**src/rtl/mc_ctrl_fsm.sv**
```systemverilog
// mc_ctrl_fsm: multi-cycle control unit driving the multi-cycle datapath.
// It fetches over a variable-latency instruction memory handshake, decodes,
// executes and writes back. It supports jal/jr, a sticky halt and a
// retired-instruction counter.
// Optional feature: define MC_MEM_TIMEOUT_EN to abort a memory wait that
// lasts MEM_TIMEOUT cycles. The abort pulses mem_err and restarts at IF.
module mc_ctrl_fsm #(
    parameter int OPC_W       = 6,
    parameter int ALUOP_W     = 3,
    parameter int CNT_W       = 32,
    parameter int MEM_TIMEOUT = 16
) (
    input  logic               clk,
    input  logic               reset,
    input  logic [OPC_W-1:0]   decode,
    input  logic               zero,
    input  logic               imem_ready,
    input  logic               dmem_ready,
    output logic               RegWre,
    output logic               PCWre,
    output logic               IRWre,
    output logic               ALUSrcB,
    output logic               ALUM2Reg,
    output logic               DataMemRw,
    output logic               ExtSel,
    output logic               InsMemRW,
    output logic               WrRegData,
    output logic [1:0]         PCSrc,
    output logic [1:0]         RegOut,
    output logic [ALUOP_W-1:0] ALUOp,
    output logic [2:0]         state,
    output logic [2:0]         next_state,
    output logic [CNT_W-1:0]   retire_cnt,
    output logic               halted,
    output logic               mem_err
);

    typedef enum logic [2:0] {
        S_IF      = 3'b000,
        S_ID      = 3'b001,
        S_EXE_MEM = 3'b010,
        S_MEM     = 3'b011,
        S_WB_LD   = 3'b100,
        S_EXE_BR  = 3'b101,
        S_EXE     = 3'b110,
        S_WB      = 3'b111
    } state_t;

    typedef enum logic [2:0] {
        ALU_ADD = 3'b000,
        ALU_SUB = 3'b001,
        ALU_AND = 3'b010,
        ALU_OR  = 3'b011,
        ALU_SLT = 3'b100
    } alu_op_t;

    // The opcode values are 6 bits wide. They are zero-extended to the decode width.
    localparam logic [OPC_W-1:0] OP_ADD  = OPC_W'(6'b000000);
    localparam logic [OPC_W-1:0] OP_SUB  = OPC_W'(6'b000001);
    localparam logic [OPC_W-1:0] OP_ADDI = OPC_W'(6'b000010);
    localparam logic [OPC_W-1:0] OP_OR   = OPC_W'(6'b010000);
    localparam logic [OPC_W-1:0] OP_AND  = OPC_W'(6'b010001);
    localparam logic [OPC_W-1:0] OP_ORI  = OPC_W'(6'b010010);
    localparam logic [OPC_W-1:0] OP_SLT  = OPC_W'(6'b100110);
    localparam logic [OPC_W-1:0] OP_SW   = OPC_W'(6'b110000);
    localparam logic [OPC_W-1:0] OP_LW   = OPC_W'(6'b110001);
    localparam logic [OPC_W-1:0] OP_BEQ  = OPC_W'(6'b110100);
    localparam logic [OPC_W-1:0] OP_J    = OPC_W'(6'b111000);
    localparam logic [OPC_W-1:0] OP_JR   = OPC_W'(6'b111001);
    localparam logic [OPC_W-1:0] OP_JAL  = OPC_W'(6'b111010);
    localparam logic [OPC_W-1:0] OP_HALT = OPC_W'(6'b111111);

    // These configurations are nonsensical. They are rejected at elaboration.
    if (ALUOP_W < 3) begin : g_bad_aluop_w
        $error("mc_ctrl_fsm: ALUOP_W must be at least 3");
    end
    if (MEM_TIMEOUT < 1) begin : g_bad_mem_timeout
        $error("mc_ctrl_fsm: MEM_TIMEOUT must be at least 1");
    end

    state_t  state_q, state_d;
    alu_op_t alu_op;
    logic    timeout;
    logic    op_r_type, op_i_type, op_mem, op_halt;

    assign op_r_type = (decode == OP_ADD) || (decode == OP_SUB) || (decode == OP_OR) ||
                       (decode == OP_AND) || (decode == OP_SLT);
    assign op_i_type = (decode == OP_ADDI) || (decode == OP_ORI);
    assign op_mem    = (decode == OP_LW) || (decode == OP_SW);
    assign op_halt   = (decode == OP_HALT);

    assign state      = state_q;
    assign next_state = state_d;
    assign ALUOp      = ALUOP_W'(alu_op);

    // State register, sticky halt flag and retired-instruction counter.
    always_ff @(posedge clk) begin
        // NOTE: non-blocking assignments make every register sample pre-edge values.
        if (reset) begin
            state_q    <= S_IF;
            retire_cnt <= '0;
            halted     <= 1'b0;
        end else begin
            state_q <= state_d;
            if (PCWre) retire_cnt <= retire_cnt + CNT_W'(1);
            if (state_q == S_ID && op_halt) halted <= 1'b1;
        end
    end

`ifdef MC_MEM_TIMEOUT_EN
    localparam int WAIT_W = $clog2(MEM_TIMEOUT + 1);
    logic [WAIT_W-1:0] wait_cnt;
    logic              waiting;

    assign waiting = (state_q == S_IF && !imem_ready) || (state_q == S_MEM && !dmem_ready);
    assign timeout = waiting && (wait_cnt == WAIT_W'(MEM_TIMEOUT));

    // Count memory wait cycles. Any state change clears the count, including entry to IF or MEM.
    always_ff @(posedge clk) begin
        if (reset || timeout || state_d != state_q) wait_cnt <= '0;
        else if (waiting) wait_cnt <= wait_cnt + WAIT_W'(1);
    end
`else
    assign timeout = 1'b0;
`endif

    // Next-state and strobe decode from state, opcode, zero and the ready inputs.
    always_comb begin
        // NOTE: every output gets a default first so no path can infer a latch.
        state_d   = state_q;
        RegWre    = 1'b0;
        PCWre     = 1'b0;
        IRWre     = 1'b0;
        ALUSrcB   = 1'b0;
        ALUM2Reg  = 1'b0;
        DataMemRw = 1'b0;
        ExtSel    = 1'b0;
        InsMemRW  = 1'b1;
        WrRegData = 1'b0;
        PCSrc     = 2'b00;
        RegOut    = 2'b00;
        alu_op    = ALU_ADD;
        mem_err   = 1'b0;

        case (state_q)
            S_IF: begin
                if (imem_ready) begin
                    IRWre   = 1'b1;
                    state_d = S_ID;
                end
            end
            S_ID: begin
                if (halted || op_halt) begin
                    state_d = S_ID;   // parked until reset
                end else if (op_r_type || op_i_type) begin
                    state_d = S_EXE;
                end else if (op_mem) begin
                    state_d = S_EXE_MEM;
                end else if (decode == OP_BEQ) begin
                    state_d = S_EXE_BR;
                end else begin
                    // The jumps and the unknown-opcode NOP all retire here.
                    PCWre   = 1'b1;
                    state_d = S_IF;
                    if (decode == OP_J) begin
                        PCSrc = 2'b11;
                    end else if (decode == OP_JR) begin
                        PCSrc = 2'b10;
                    end else if (decode == OP_JAL) begin
                        PCSrc  = 2'b11;
                        RegWre = 1'b1;   // $31 <- PC+4
                    end
                end
            end
            S_EXE: begin
                if (decode == OP_SUB)                          alu_op = ALU_SUB;
                else if (decode == OP_AND)                     alu_op = ALU_AND;
                else if (decode == OP_OR || decode == OP_ORI)  alu_op = ALU_OR;
                else if (decode == OP_SLT)                     alu_op = ALU_SLT;
                else                                           alu_op = ALU_ADD;
                ALUSrcB = op_i_type;
                ExtSel  = (decode == OP_ADDI);   // ori zero-extends
                state_d = S_WB;
            end
            S_WB: begin
                RegWre    = 1'b1;
                WrRegData = 1'b1;
                PCWre     = 1'b1;
                RegOut    = op_r_type ? 2'b10 : 2'b01;
                state_d   = S_IF;
            end
            S_EXE_BR: begin
                alu_op  = ALU_SUB;
                ExtSel  = 1'b1;
                PCWre   = 1'b1;
                PCSrc   = zero ? 2'b01 : 2'b00;
                state_d = S_IF;
            end
            S_EXE_MEM: begin
                alu_op  = ALU_ADD;
                ALUSrcB = 1'b1;
                ExtSel  = 1'b1;
                state_d = S_MEM;
            end
            S_MEM: begin
                DataMemRw = (decode == OP_SW);
                if (dmem_ready) begin
                    if (decode == OP_SW) begin
                        PCWre   = 1'b1;
                        state_d = S_IF;
                    end else begin
                        state_d = S_WB_LD;
                    end
                end
            end
            S_WB_LD: begin
                RegWre    = 1'b1;
                ALUM2Reg  = 1'b1;
                WrRegData = 1'b1;
                RegOut    = 2'b01;
                PCWre     = 1'b1;
                state_d   = S_IF;
            end
            default: state_d = S_IF;
        endcase

        // A watchdog abort suppresses every write and restarts the fetch.
        if (timeout) begin
            mem_err   = 1'b1;
            state_d   = S_IF;
            RegWre    = 1'b0;
            PCWre     = 1'b0;
            DataMemRw = 1'b0;
        end

        // A reset cycle must not commit anything the interrupted instruction was doing.
        if (reset) begin
            state_d   = S_IF;
            RegWre    = 1'b0;
            PCWre     = 1'b0;
            IRWre     = 1'b0;
            DataMemRw = 1'b0;
            mem_err   = 1'b0;
        end
    end

endmodule
```
**config.mk**
```make
export PLATFORM = ihp-sg13g2
export DESIGN_NAME = mc_ctrl_fsm
export DESIGN_NICKNAME = d
export VERILOG_FILES = /design/src/rtl/mc_ctrl_fsm.sv
export SDC_FILE = /design/constraint.sdc
export NUM_CORES = 1
export LEC_CHECK = 0
export ABC_AREA = 1
export BUFFER_PORTS_ARGS = -buffer_cell sg13g2_buf_4
export CORE_ASPECT_RATIO = 0.7
export CORE_MARGIN = 18
export CORE_UTILIZATION = 54
export DETAILED_ROUTE_END_ITERATION = 8
export PLACE_DENSITY_LB_ADDON = 0.12
export SLEW_MARGIN = 25
export SYNTH_ARGS = -nofsm -noshare
export SYNTH_HDL_FRONTEND = slang
export SYNTH_SLANG_ARGS = --single-unit
export TNS_END_PERCENT = 50
```
**constraint.sdc**
```tcl
create_clock -name clk -period 2 [get_ports clk]
set_input_delay 0.4 -clock clk [delete_from_list [all_inputs] [get_ports clk]]
set_output_delay 0.4 -clock clk [all_outputs]
set_load 0.01 [all_outputs]
```
* Word level (Yosys, flattened, before mapping) *
Index checks and enable logic that the tools add are counted.

cells by class
  reduce and logical (&&, ||, !) cells = 15
  equal/unequal tests = 20
  multiplexer cells = 51
  $add $sub $neg = 1

operators by type and width
  kind                   number
  $eq 6x6->1 const B     8
  $mux 3                 12
  $add 32x1->32 const B  1
  $mux 1                 23
  $eq 6x5->1 const B     3
  $pmux 3 s6             1
  $mux 2                 8
  $eq 3x3->1 const B     4
  $logic_or 1x1->1       9
  $pmux 2 s2             2
  $eq 3x2->1 const B     2
  $eq 6x1->1 const B     1
  $eq 6x2->1 const B     1
  $logic_not 6->1        1
  $pmux 1 s2             3
  $pmux 3 s2             1
  $reduce_or 2->1        2
  $eq 3x1->1 const B     1
  $logic_not 3->1        1
  $pmux 1 s3             1
  $reduce_or 3->1        1
  $logic_and 1x1->1      1

word-level totals
  logic and storage cells = 90
  output and inout bits = 56
  bits of input ports = 11
  register bits after elaboration = 36

* Logic depth before layout (Yosys ltp) *
Gate-level depths: netlist of run 1.

  depth after elaboration = 10
  mapped depth = 16
  mapped depth without buffers = 16

* Least setup slack after synthesis of run 1 *
OpenSTA, ideal clock, no wires.

  path kind = input port to flip-flop
  start = input decode[3]
  end = register retire_cnt[29]
  buffers on the path = 0
  arrival time = 1676 ps
  data required time = 1880 ps
  stages = 14
  setup slack = 205 ps
  path through = nor2_2 -> inv_1 -> nor2_1 -> nand3_1 -> nor2_1 -> nor2_2 -> nand2_2 -> nand4_1 -> nor3_2 -> nand4_1 -> nor3_2 -> nand2_2 -> nand2_2 -> nor2b_2

on the way
  longest elaborated chain between the ends = 10
  elaborated cells between the ends (all ways) = 27
  classes of those cells = 10 x eq/ne; 8 x mux; 9 x reduce/logical

ends and longest elaborated chain
  item                                                  line  text
  from (decl)                                           15    input logic [OPC_W-1:0] decode,
  $eq 6x1->1 / $logic_not 6->1 (equally long branches)  86    assign op_r_type = (decode == OP_ADD) || (decode == OP_SUB) || (decode == OP_OR) ||
  $logic_or 1x1->1 (3 in a row)                         86
  $logic_or 1x1->1                                      87    (decode == OP_AND) || (decode == OP_SLT);
  $logic_or 1x1->1                                      155   end else if (op_r_type || op_i_type) begin
  $mux 1                                                155
  $mux 1                                                153   if (halted || op_halt) begin
  $pmux 1 s3 (*)                                        145   case (state_q)
  $mux 1 (*)                                            237   if (reset) begin
  to (signal assigned)                                  105   if (PCWre) retire_cnt <= retire_cnt + CNT_W'(1);
  to (decl)                                             33    output logic [CNT_W-1:0] retire_cnt,

Mark *: on every way between the ends. The rest lies on a longest branch, timed or not.
A chain may end at the register's enable or synchronous reset.

* Final worst setup path of run 1 *
  start = input decode[3]
  end = output DataMemRw

on the way
  longest elaborated chain between the ends = 3

ends and longest elaborated chain
  item        line  text
  $eq 6x6->1  206   DataMemRw = (decode == OP_SW);
  $mux 1      145
  $mux 1      237
  to (decl)   24    output logic DataMemRw,

Every way passes these cells.

==> results.toml, run 1 <==
[final_layout]
layout.nets = 432
final_util = 0.7791
diodes = 0
drive_above_1_share = 0.2340
final_cell_area_mm2 = 0.005420
area_growth_pct = 35.96

[clock_network]
clk_latency_ns = 0.23
cts_buffer_depth = 2
clock-sinks = 36
cts_hold_buf = 0
cts_tree = "built"
path_clk_slew_ns = 0.04
clockRootBuffer = "buf_4"
cts_buffers = 9
htreeDepth = 3

[timing]
period_share = 0.9349
min_period_ns = 1.870
tightest_slew_ns = 0.2075
setup_viol = 0
slew_headroom = 0.9173
fin_skew_ns = 0.006753
timing.fmax_mhz = 534.8
rsz0062_at_grt = "false"
finalHoldViolations = 0
slew_viol_final = 0
fin_ws_ns = 0.1302
drv_fanout = 0

[floorplanning]
start_util = 0.5730
pin_count = 67
placementRows = 18
die_area_mm2 = 0.01496
die_h_um = 107.9
die_w_um = 138.7
coreArea_mm2 = 0.006956
num_tap_cells = 0

[global_routing]
grt_overflow_total = 0
grtUsageTotal = 0.08140
antenna_found_initial = 0
grt_start_max_net_pins = 9
grt_pass1_vias = 2256
grt_pass1_wl_um = 13480

[run_status]
status = "complete, no violations"

[synthesis]
synth_top_area_frac = 0.4424
synth_cell_types = 26
synth_common_cells = "54 x inv_1, 42 x nor2_1, 36 x dfrbpq_1"
netlist_area_mm2 = 0.003986
yosysMostFrequentCell = "inv_1"
synth-main-ff-cell = "dfrbpq_1"
synthCells = 299
ys_seq_elements = 36
ys_seq_area_frac = 0.4424
yosys.area.top_type = "dfrbpq_1"
synth_area_leaders = "dfrbpq_1 44%, nor2_1 7.6%, inv_1 7.4%"
syn_area_per_cell_um2 = 13.33
yosysWarnings = 1

[place]
place.gp.congestion = 0.5347
numPortBuffers = 64
place_ws_ns = -0.06475
dp_hpwl_um = 6923
placed_area_mm2 = 0.005198

[setup_path]
critPathMaxFanout = 3
reg2reg_slack_ns = 0.19
required_ns = 1.60
critical_path_class = "in2out"
reg2reg_from = "state[2]$_SDFF_PP0_"
end_kind = "primary output"
startpoint_type = "input pin"
critPathLaunch = "decode[3]"
arrival_ns = 1.47

[detailed_routing]
vias_per_cell = 5.225
drc = 0
vias = 2210
routedWlPerCell_um = 20.10
drt-total-wl_um = 8503
drtAntennaViolNets = 0
drtPass1Iterations = 4
drtIter0Drc = 98

[power_and_ir_drop]
power_density_mw_per_mm2 = 260.2
vdd_ir_drop_max_mv = 2.272
p_leak_nw = 126.3

[hold_path]
hp-class = "reg2reg"
min_from = "retire_cnt[30]$_SDFFE_PP0P_"

[job]
maxCapViolations = 0
==> through the flow <==
stage	cells	total power [mW]	hold slack (ns)	setup TNS, ns
global placement	402	1.078	0.2986	0
detailed placement	402	1.080	0.2998	-0.1000
finish	423	1.410	0.3099	0
floorplan	335	1.041	0.3001	0
global route	423	1.457	0.3348	0
CTS	415	1.416	0.3129	0
==> routing by layer <==
layer,wire length [um],track usage
Metal4,184,0
Metal5,0,0
Metal2,4483,0.2093
Metal3,3834,0.1292
==> worst paths after layout <==
kind,endpoint,cells past startpoint
setup reg to reg,retire_cnt[29]$_SDFFE_PP0P_,12
hold reg to reg,retire_cnt[30]$_SDFFE_PP0P_,2
hold / removal,retire_cnt[30]$_SDFFE_PP0P_,2
setup / recovery,DataMemRw,14
==> sequential cells by signal, summed over array words and instances, names as in the netlist <==
signal	flops
retire_cnt	32
halted	1
state	3
==> logic make-up after synthesis <==
| family | share of synthesized area |
|---|---|
| AOI/OAI and AO/OA | 0.07874 |
| xor gates and xnor gates | 0.01457 |
| buffers and inverters | 0.09103 |
| DFF | 0.4424 |
| other | 0.003641 |
| and+or+nand+nor | 0.3696 |
==> area by class of cell <==
class                      count  area, um2
multi-input combinational    199       1853
sequential                    36       1767
fill                         340       1537
timing repair buffer          82       1060
inverter                      55      312.1
tie                           38      275.8
clock buffer                   9      130.6
clock inverter                 4      21.77
==> critical path, stage by stage <==
cell     delay, ns
buf_4         0.06
nor2_2        0.07
inv_1         0.05
nor2_1        0.09
nand3_1       0.12
buf_1         0.09
buf_1         0.07
buf_1         0.06
buf_1         0.06
buf_1         0.06
buf_1         0.06
buf_1         0.06
nor2_1        0.08
buf_4         0.12
==> where the power goes <==
group          internal (mW)  total [mW]  switching, mW
sequential             0.978       0.983        0.00414
clock                  0.171       0.338          0.167
combinational         0.0350      0.0895         0.0544
==> layout by cell type (no fill, tap or decap), types with 7 or more instances in the layout <==
master,netlist,layout
nand2_1,34,32
a21oi_1,23,23
nand2_2,7,9
nor3_1,27,27
buf_1,7,18
inv_1,54,58
and2_1,7,7
nand4_1,10,10
nor2_1,42,42
dfrbpq_1,36,34
nor3_2,8,8
tiehi,1,37
buf_4,0,73
==> timing repair <==
action	4_1_cts	5_1_grt
resized for setup	0	4
endpoints found under the setup margin	0	8
setup buffers	0	8
Power figures use the tool's default switching activity.
==> run 2: changes to the inputs <==
Settings changed: ABC_AREA 1 to unset, CORE_UTILIZATION 54 to 55.
==> run 2 against run 1 <==
Routed wire length is 11% higher. Critical path depth fell by 7. Utilization is 2.4 points lower. Count of clock-buffer cells in the layout stayed put. Critical path type is now reg2out. Power up 2.7%. Final cell count is 1.9% higher. Register-to-register slack improved by 0.18 ns. Worst setup slack better by 0.11 ns. Sequential power hardly changed. Synthesized cell count is 3.7% higher.
==> results.toml, run 2 <==
[clock_network]
htreeDepth = 3
cts-resized-gates = 0
path_clk_slew_ns = 0.04
cts_buffer_depth = 2
clk_latency_ns = 0.23
clockRootBuffer = "buf_4"
cts_tree = "built"
cts_setup_buffers = 0
clock-sinks = 36
cts_hold_buf = 0
cts_buffers = 9

[synthesis]
synth_cell_types = 32
ys_seq_area_frac = 0.3945
yosysWarnings = 1
synth_top_area_frac = 0.3945
synth_area_leaders = "dfrbpq_1 39%, mux2_1 9.3%, nor2_1 6.7%"
synthCells = 310
synth-main-ff-cell = "dfrbpq_1"
synth_common_cells = "41 x nor2_1, 36 x dfrbpq_1, 27 x nor2b_1"
syn_area_per_cell_um2 = 14.42
yosys.area.top_type = "dfrbpq_1"
yosysMostFrequentCell = "nor2_1"
netlist_area_mm2 = 0.004471
ys_seq_elements = 36

[job]
maxCapViolations = 0

[global_routing]
grt_pass1_wl_um = 15180
grt_pass1_vias = 2485
grtUsageTotal = 0.08262
antenna_found_initial = 0
grt_start_max_net_pins = 9
grt_overflow_total = 0

[place]
numPortBuffers = 64
place.gp.congestion = 0.4855
placed_area_mm2 = 0.005679
dp_hpwl_um = 7776

[timing]
tightest_slew_ns = 0.2652
setup_viol = 0
timing.fmax_mhz = 568.8
fin_skew_ns = 0.006260
setup-tns-final_ns = 0
finalHoldViolations = 0
slew_headroom = 0.8943
slew_viol_final = 0
period_share = 0.8791
rsz0062_at_grt = "false"
min_period_ns = 1.758
drv_fanout = 0

[run_status]
status = "complete, no violations"

[hold_path]
min_from = "retire_cnt[3]$_SDFFE_PP0P_"
hp-class = "reg2reg"

[final_layout]
diodes = 0
drive_above_1_share = 0.1856
largest_reg_flops = 32
layout.nets = 440
top_register = "retire_cnt"
final_cell_area_mm2 = 0.005831
final_cell_mix = "73 x buf_4, 41 x nor2_1, 37 x tiehi"
area_growth_pct = 30.44
final_common_cell = "buf_4"

[detailed_routing]
drtAntennaViolNets = 0
wl_metal4_um = 284
drtIter0Drc = 113
vias = 2458
drc = 0
wl_metal3_um = 4124
drt-total-wl_um = 9406
drt-metal2-wl_um = 4997
vias_per_cell = 5.703
routedWlPerCell_um = 21.82
drtPass1Iterations = 4

[power_and_ir_drop]
p_leak_nw = 151.3
p_total_mw = 1.448
vdd_ir_drop_max_mv = 3.135
power_density_mw_per_mm2 = 248.2

[floorplanning]
placementRows = 19
pin_count = 67
die_area_mm2 = 0.01602
die_h_um = 111.4
num_tap_cells = 0
coreArea_mm2 = 0.007722
die_w_um = 143.8
start_util = 0.5789

[setup_path]
critPathLaunch = "state[2]$_SDFF_PP0_"
required_ns = 1.60
arrival_ns = 1.36
critPathMaxFanout = 6
end_kind = "primary output"
startpoint_type = "flip-flop"
critical_path_class = "reg2out"
reg2reg_from = "retire_cnt[1]$_SDFFE_PP0P_"
==> run 2: through the flow <==
stage          setup WS [ns]  cells    util  hold slack [ns]
2_1_floorplan         0.3287    346       -           0.3186
3_3_place_gp          0.2199    418  0.7354           0.3208
3_5_place_dp          0.1280    418  0.7354           0.3310
4_1_cts               0.2433    431  0.7552           0.3422
5_1_grt              0.08983    431  0.7552           0.3726
6_report              0.2418    431  0.7552           0.3401
==> run 2: logic make-up (layout without fill, tap and decap cells) <==
logic type / Yosys count / in the layout / synth area share
xor gates and xnor gates: 1 / 1 / 0.003247
AOI/OAI and AO/OA: 40 / 40 / 0.08481
muxes: 23 / 23 / 0.09335
DFF: 36 / 36 / 0.3945
and+or+nand+nor: 170 / 170 / 0.3555
other: 2 / 38 / 0.003247
buffers and inverters: 38 / 123 / 0.06534
==> run 2: worst paths after layout <==
| path | endpoint | slack, ns | depth (start not counted) |
|---|---|---|---|
| min reg2reg | retire_cnt[3]$_SDFFE_PP0P_ | 0.34 | 2 |
| max reg2reg | retire_cnt[14]$_SDFFE_PP0P_ | 0.37 | 7 |
| max | RegWre | 0.24 | 7 |
| min | retire_cnt[3]$_SDFFE_PP0P_ | 0.34 | 2 |
==> run 2: cell type report <==
| cell class | count | area (um2) |
|---|---|---|
| fill | 376 | 1891 |
| sequential | 36 | 1764 |
| tie | 38 | 275.8 |
| timing repair buffer | 94 | 1152 |
| inverter | 16 | 87.09 |
| clock inverter | 4 | 21.77 |
| clock buffer | 9 | 130.6 |
| multi-input combinational | 234 | 2400 |
==> run 2: critical path: stages, from the launching register on <==
cell,delay [ns]
dfrbpq_1,0.23
nand2b_1,0.13
nor2_1,0.18
nand4_1,0.26
inv_1,0.08
a21oi_1,0.08
nor2_1,0.07
buf_4,0.11
==> run 2: power by group <==
group          switching, mW  internal [mW]  total (mW)
Sequential           0.00445          0.978       0.982
Combinational         0.0742         0.0504       0.125
Clock                  0.170          0.171       0.341
Total                  0.249           1.20        1.45
==> run 2: metal layers <==
metal,share of wire,GRT usage
Metal3,0.44,0.1304
Metal4,0.030,0
Metal5,0,0
Metal2,0.53,0.2083
==> run 3: changes to the inputs <==
Settings changed: CORE_UTILIZATION 55 to 56, CTS_BUF_LIST set to sg13g2_buf_4 sg13g2_buf_8.
==> run 3 against run 2 <==
Count of clock-buffer cells in the layout is the same. Register-to-register slack lost 0.06 ns. Sequential power is essentially flat. Utilization grew 1.3 points. Highest routed layer unchanged. Via count shrank 1.3%. Maximum frequency shrank 5.2%. Cell area grew 0.31%. Clock skew shrank 0.0025 ns. Flip-flop and latch count is the same. Power is essentially flat. Largest cell class unchanged. Worst setup slack lost 0.096 ns. Critical path depth grew 2.
==> results.toml, run 3 (synthesis results as in run 2) <==
[setup_path]
critPathMostFrequentCell = "buf_4"
startpoint_type = "input pin"
crit_slowest_cell = "buf_2"
cp_slowest_stage_delay_ns = 0.17
end_kind = "primary output"
worstPathCellList = "buf_4 -> buf_1 -> nor2b_1 -> nand3_1 -> a21o_1 -> a221oi_1 -> buf_2 -> nor2_1 -> buf_4"
critPathMaxFanout = 8
critical_path_class = "in2out"
arrival_ns = 1.45
cpLargestDelayFamily = "buffers and inverters"
required_ns = 1.60
crit_buf_inv = 4

[place]
numPortBuffers = 64
place.gp.congestion = 0.4858
dp_hpwl_um = 7719
place_inst = 421

[floorplanning]
num_tap_cells = 0
coreArea_mm2 = 0.007619
die_h_um = 110.8
placementRows = 19
pin_count = 67
start_util = 0.5868
die_w_um = 142.8
die_area_mm2 = 0.01582

[detailed_routing]
drt-total-wl_um = 9472
vias_per_cell = 5.588
routedWlPerCell_um = 21.82
drtAntennaViolNets = 0
drc = 0
wl_metal3_um = 4234
wl_metal4_um = 157
drtPass1Iterations = 4
vias = 2425
drt-metal2-wl_um = 5081
drtIter0Drc = 169

[final_layout]
instances_no_fill = 434
ff_latch_area_mm2 = 0.001764
layout.nets = 443
final.fill_count = 380
drive_above_1_share = 0.1797
multi_input_area_mm2 = 0.002400
largest_reg_flops = 32
diodes = 0
final_common_cell = "buf_4"
top_register = "retire_cnt"
area_growth_pct = 30.84
final_cell_mix = "73 x buf_4, 41 x nor2_1, 37 x tiehi"

[timing]
timing.fmax_mhz = 539.3
fin_skew_ns = 0.003781
finalHoldViolations = 0
setup-tns-final_ns = 0
drv_fanout = 0
min_period_ns = 1.854
slew_headroom = 0.8903
rsz0062_at_grt = "false"
setup_viol = 0
tightest_slew_ns = 0.2751
period_share = 0.9272
slew_viol_final = 0

[global_routing]
grt_start_max_net_pins = 9
grt_overflow_total = 0
antenna_found_initial = 0
grt_pass1_vias = 2467
grt_pass1_wl_um = 15370
grtUsageTotal = 0.08539

[clock_network]
htreeDepth = 3
cts_hold_buf = 0
cts_setup_buffers = 0
cts-resized-gates = 0
cts_buffers = 9
clock-sinks = 36
clk_latency_ns = 0.22
path_clk_slew_ns = 0.04
cts_tree = "built"
clockRootBuffer = "buf_4"
cts_buffer_depth = 2

[power_and_ir_drop]
vdd_ir_drop_max_mv = 2.703
p_leak_nw = 140.1
power_density_mw_per_mm2 = 247.3

[hold_path]
hp-class = "reg2reg"

[run_status]
status = "complete, no violations"

[job]
maxCapViolations = 0
## run 3: cell types whose count changed in the layout (fill, tap and decap cells not counted)
| cell | before | now |
|---|---|---|
| buf_2 | 3 | 1 |
| buf_1 | 27 | 32 |
## run 3: tightest hold or removal path: stages (launching register included)
cell	delay, ns
dfrbpq_1	0.21
o21ai_1	0.05
a21oi_1	0.05
## run 3: metal layers
layer | track usage | part of all wire
Metal2 | 0.2179 | 0.54
Metal3 | 0.1327 | 0.45
Metal4 | 0 | 0.017
Metal5 | 0 | 0
## run 3: final cells by class
type,count,share of cell area
clock buffer,9,0.02233
clock inverter,4,0.003722
inverter,16,0.01489
multi-input combinational,234,0.4104
sequential,36,0.3015
tie,38,0.04715
timing repair buffer,97,0.2001
## run 3: final timing paths
path	startpoint	slack, ns	endpoint	cells after the start
hold / removal	retire_cnt[2]$_SDFFE_PP0P_	0.35	retire_cnt[2]$_SDFFE_PP0P_	2
hold reg to reg	retire_cnt[2]$_SDFFE_PP0P_	0.35	retire_cnt[2]$_SDFFE_PP0P_	2
setup reg to reg	retire_cnt[1]$_SDFFE_PP0P_	0.31	retire_cnt[14]$_SDFFE_PP0P_	7
setup / recovery	decode[4]	0.15	PCWre	9
## run 3: power breakdown
part | switching (mW) | total, mW | internal [mW]
clock network | 0.169 | 0.340 | 0.171
registers | 0.00427 | 0.982 | 0.978
logic | 0.0742 | 0.125 | 0.0504
total | 0.247 | 1.45 | 1.20
## run 3: stage by stage
| step | util | power [mW] | setup slack (ns) | instance area (um2) | hold slack, ns |
|---|---|---|---|---|---|
| 2_1_floorplan | - | 1.069 | 0.3287 | 4732 | 0.3186 |
| 3_3_place_gp | 0.7478 | 1.112 | 0.1867 | 5697 | 0.3179 |
| 3_5_place_dp | 0.7478 | 1.116 | 0.1522 | 5697 | 0.3376 |
| 4_1_cts | 0.7678 | 1.454 | 0.1492 | 5850 | 0.3501 |
| 5_1_grt | 0.7678 | 1.503 | 0.05470 | 5850 | 0.3662 |
| 6_report | 0.7678 | 1.446 | 0.1457 | 5850 | 0.3527 |
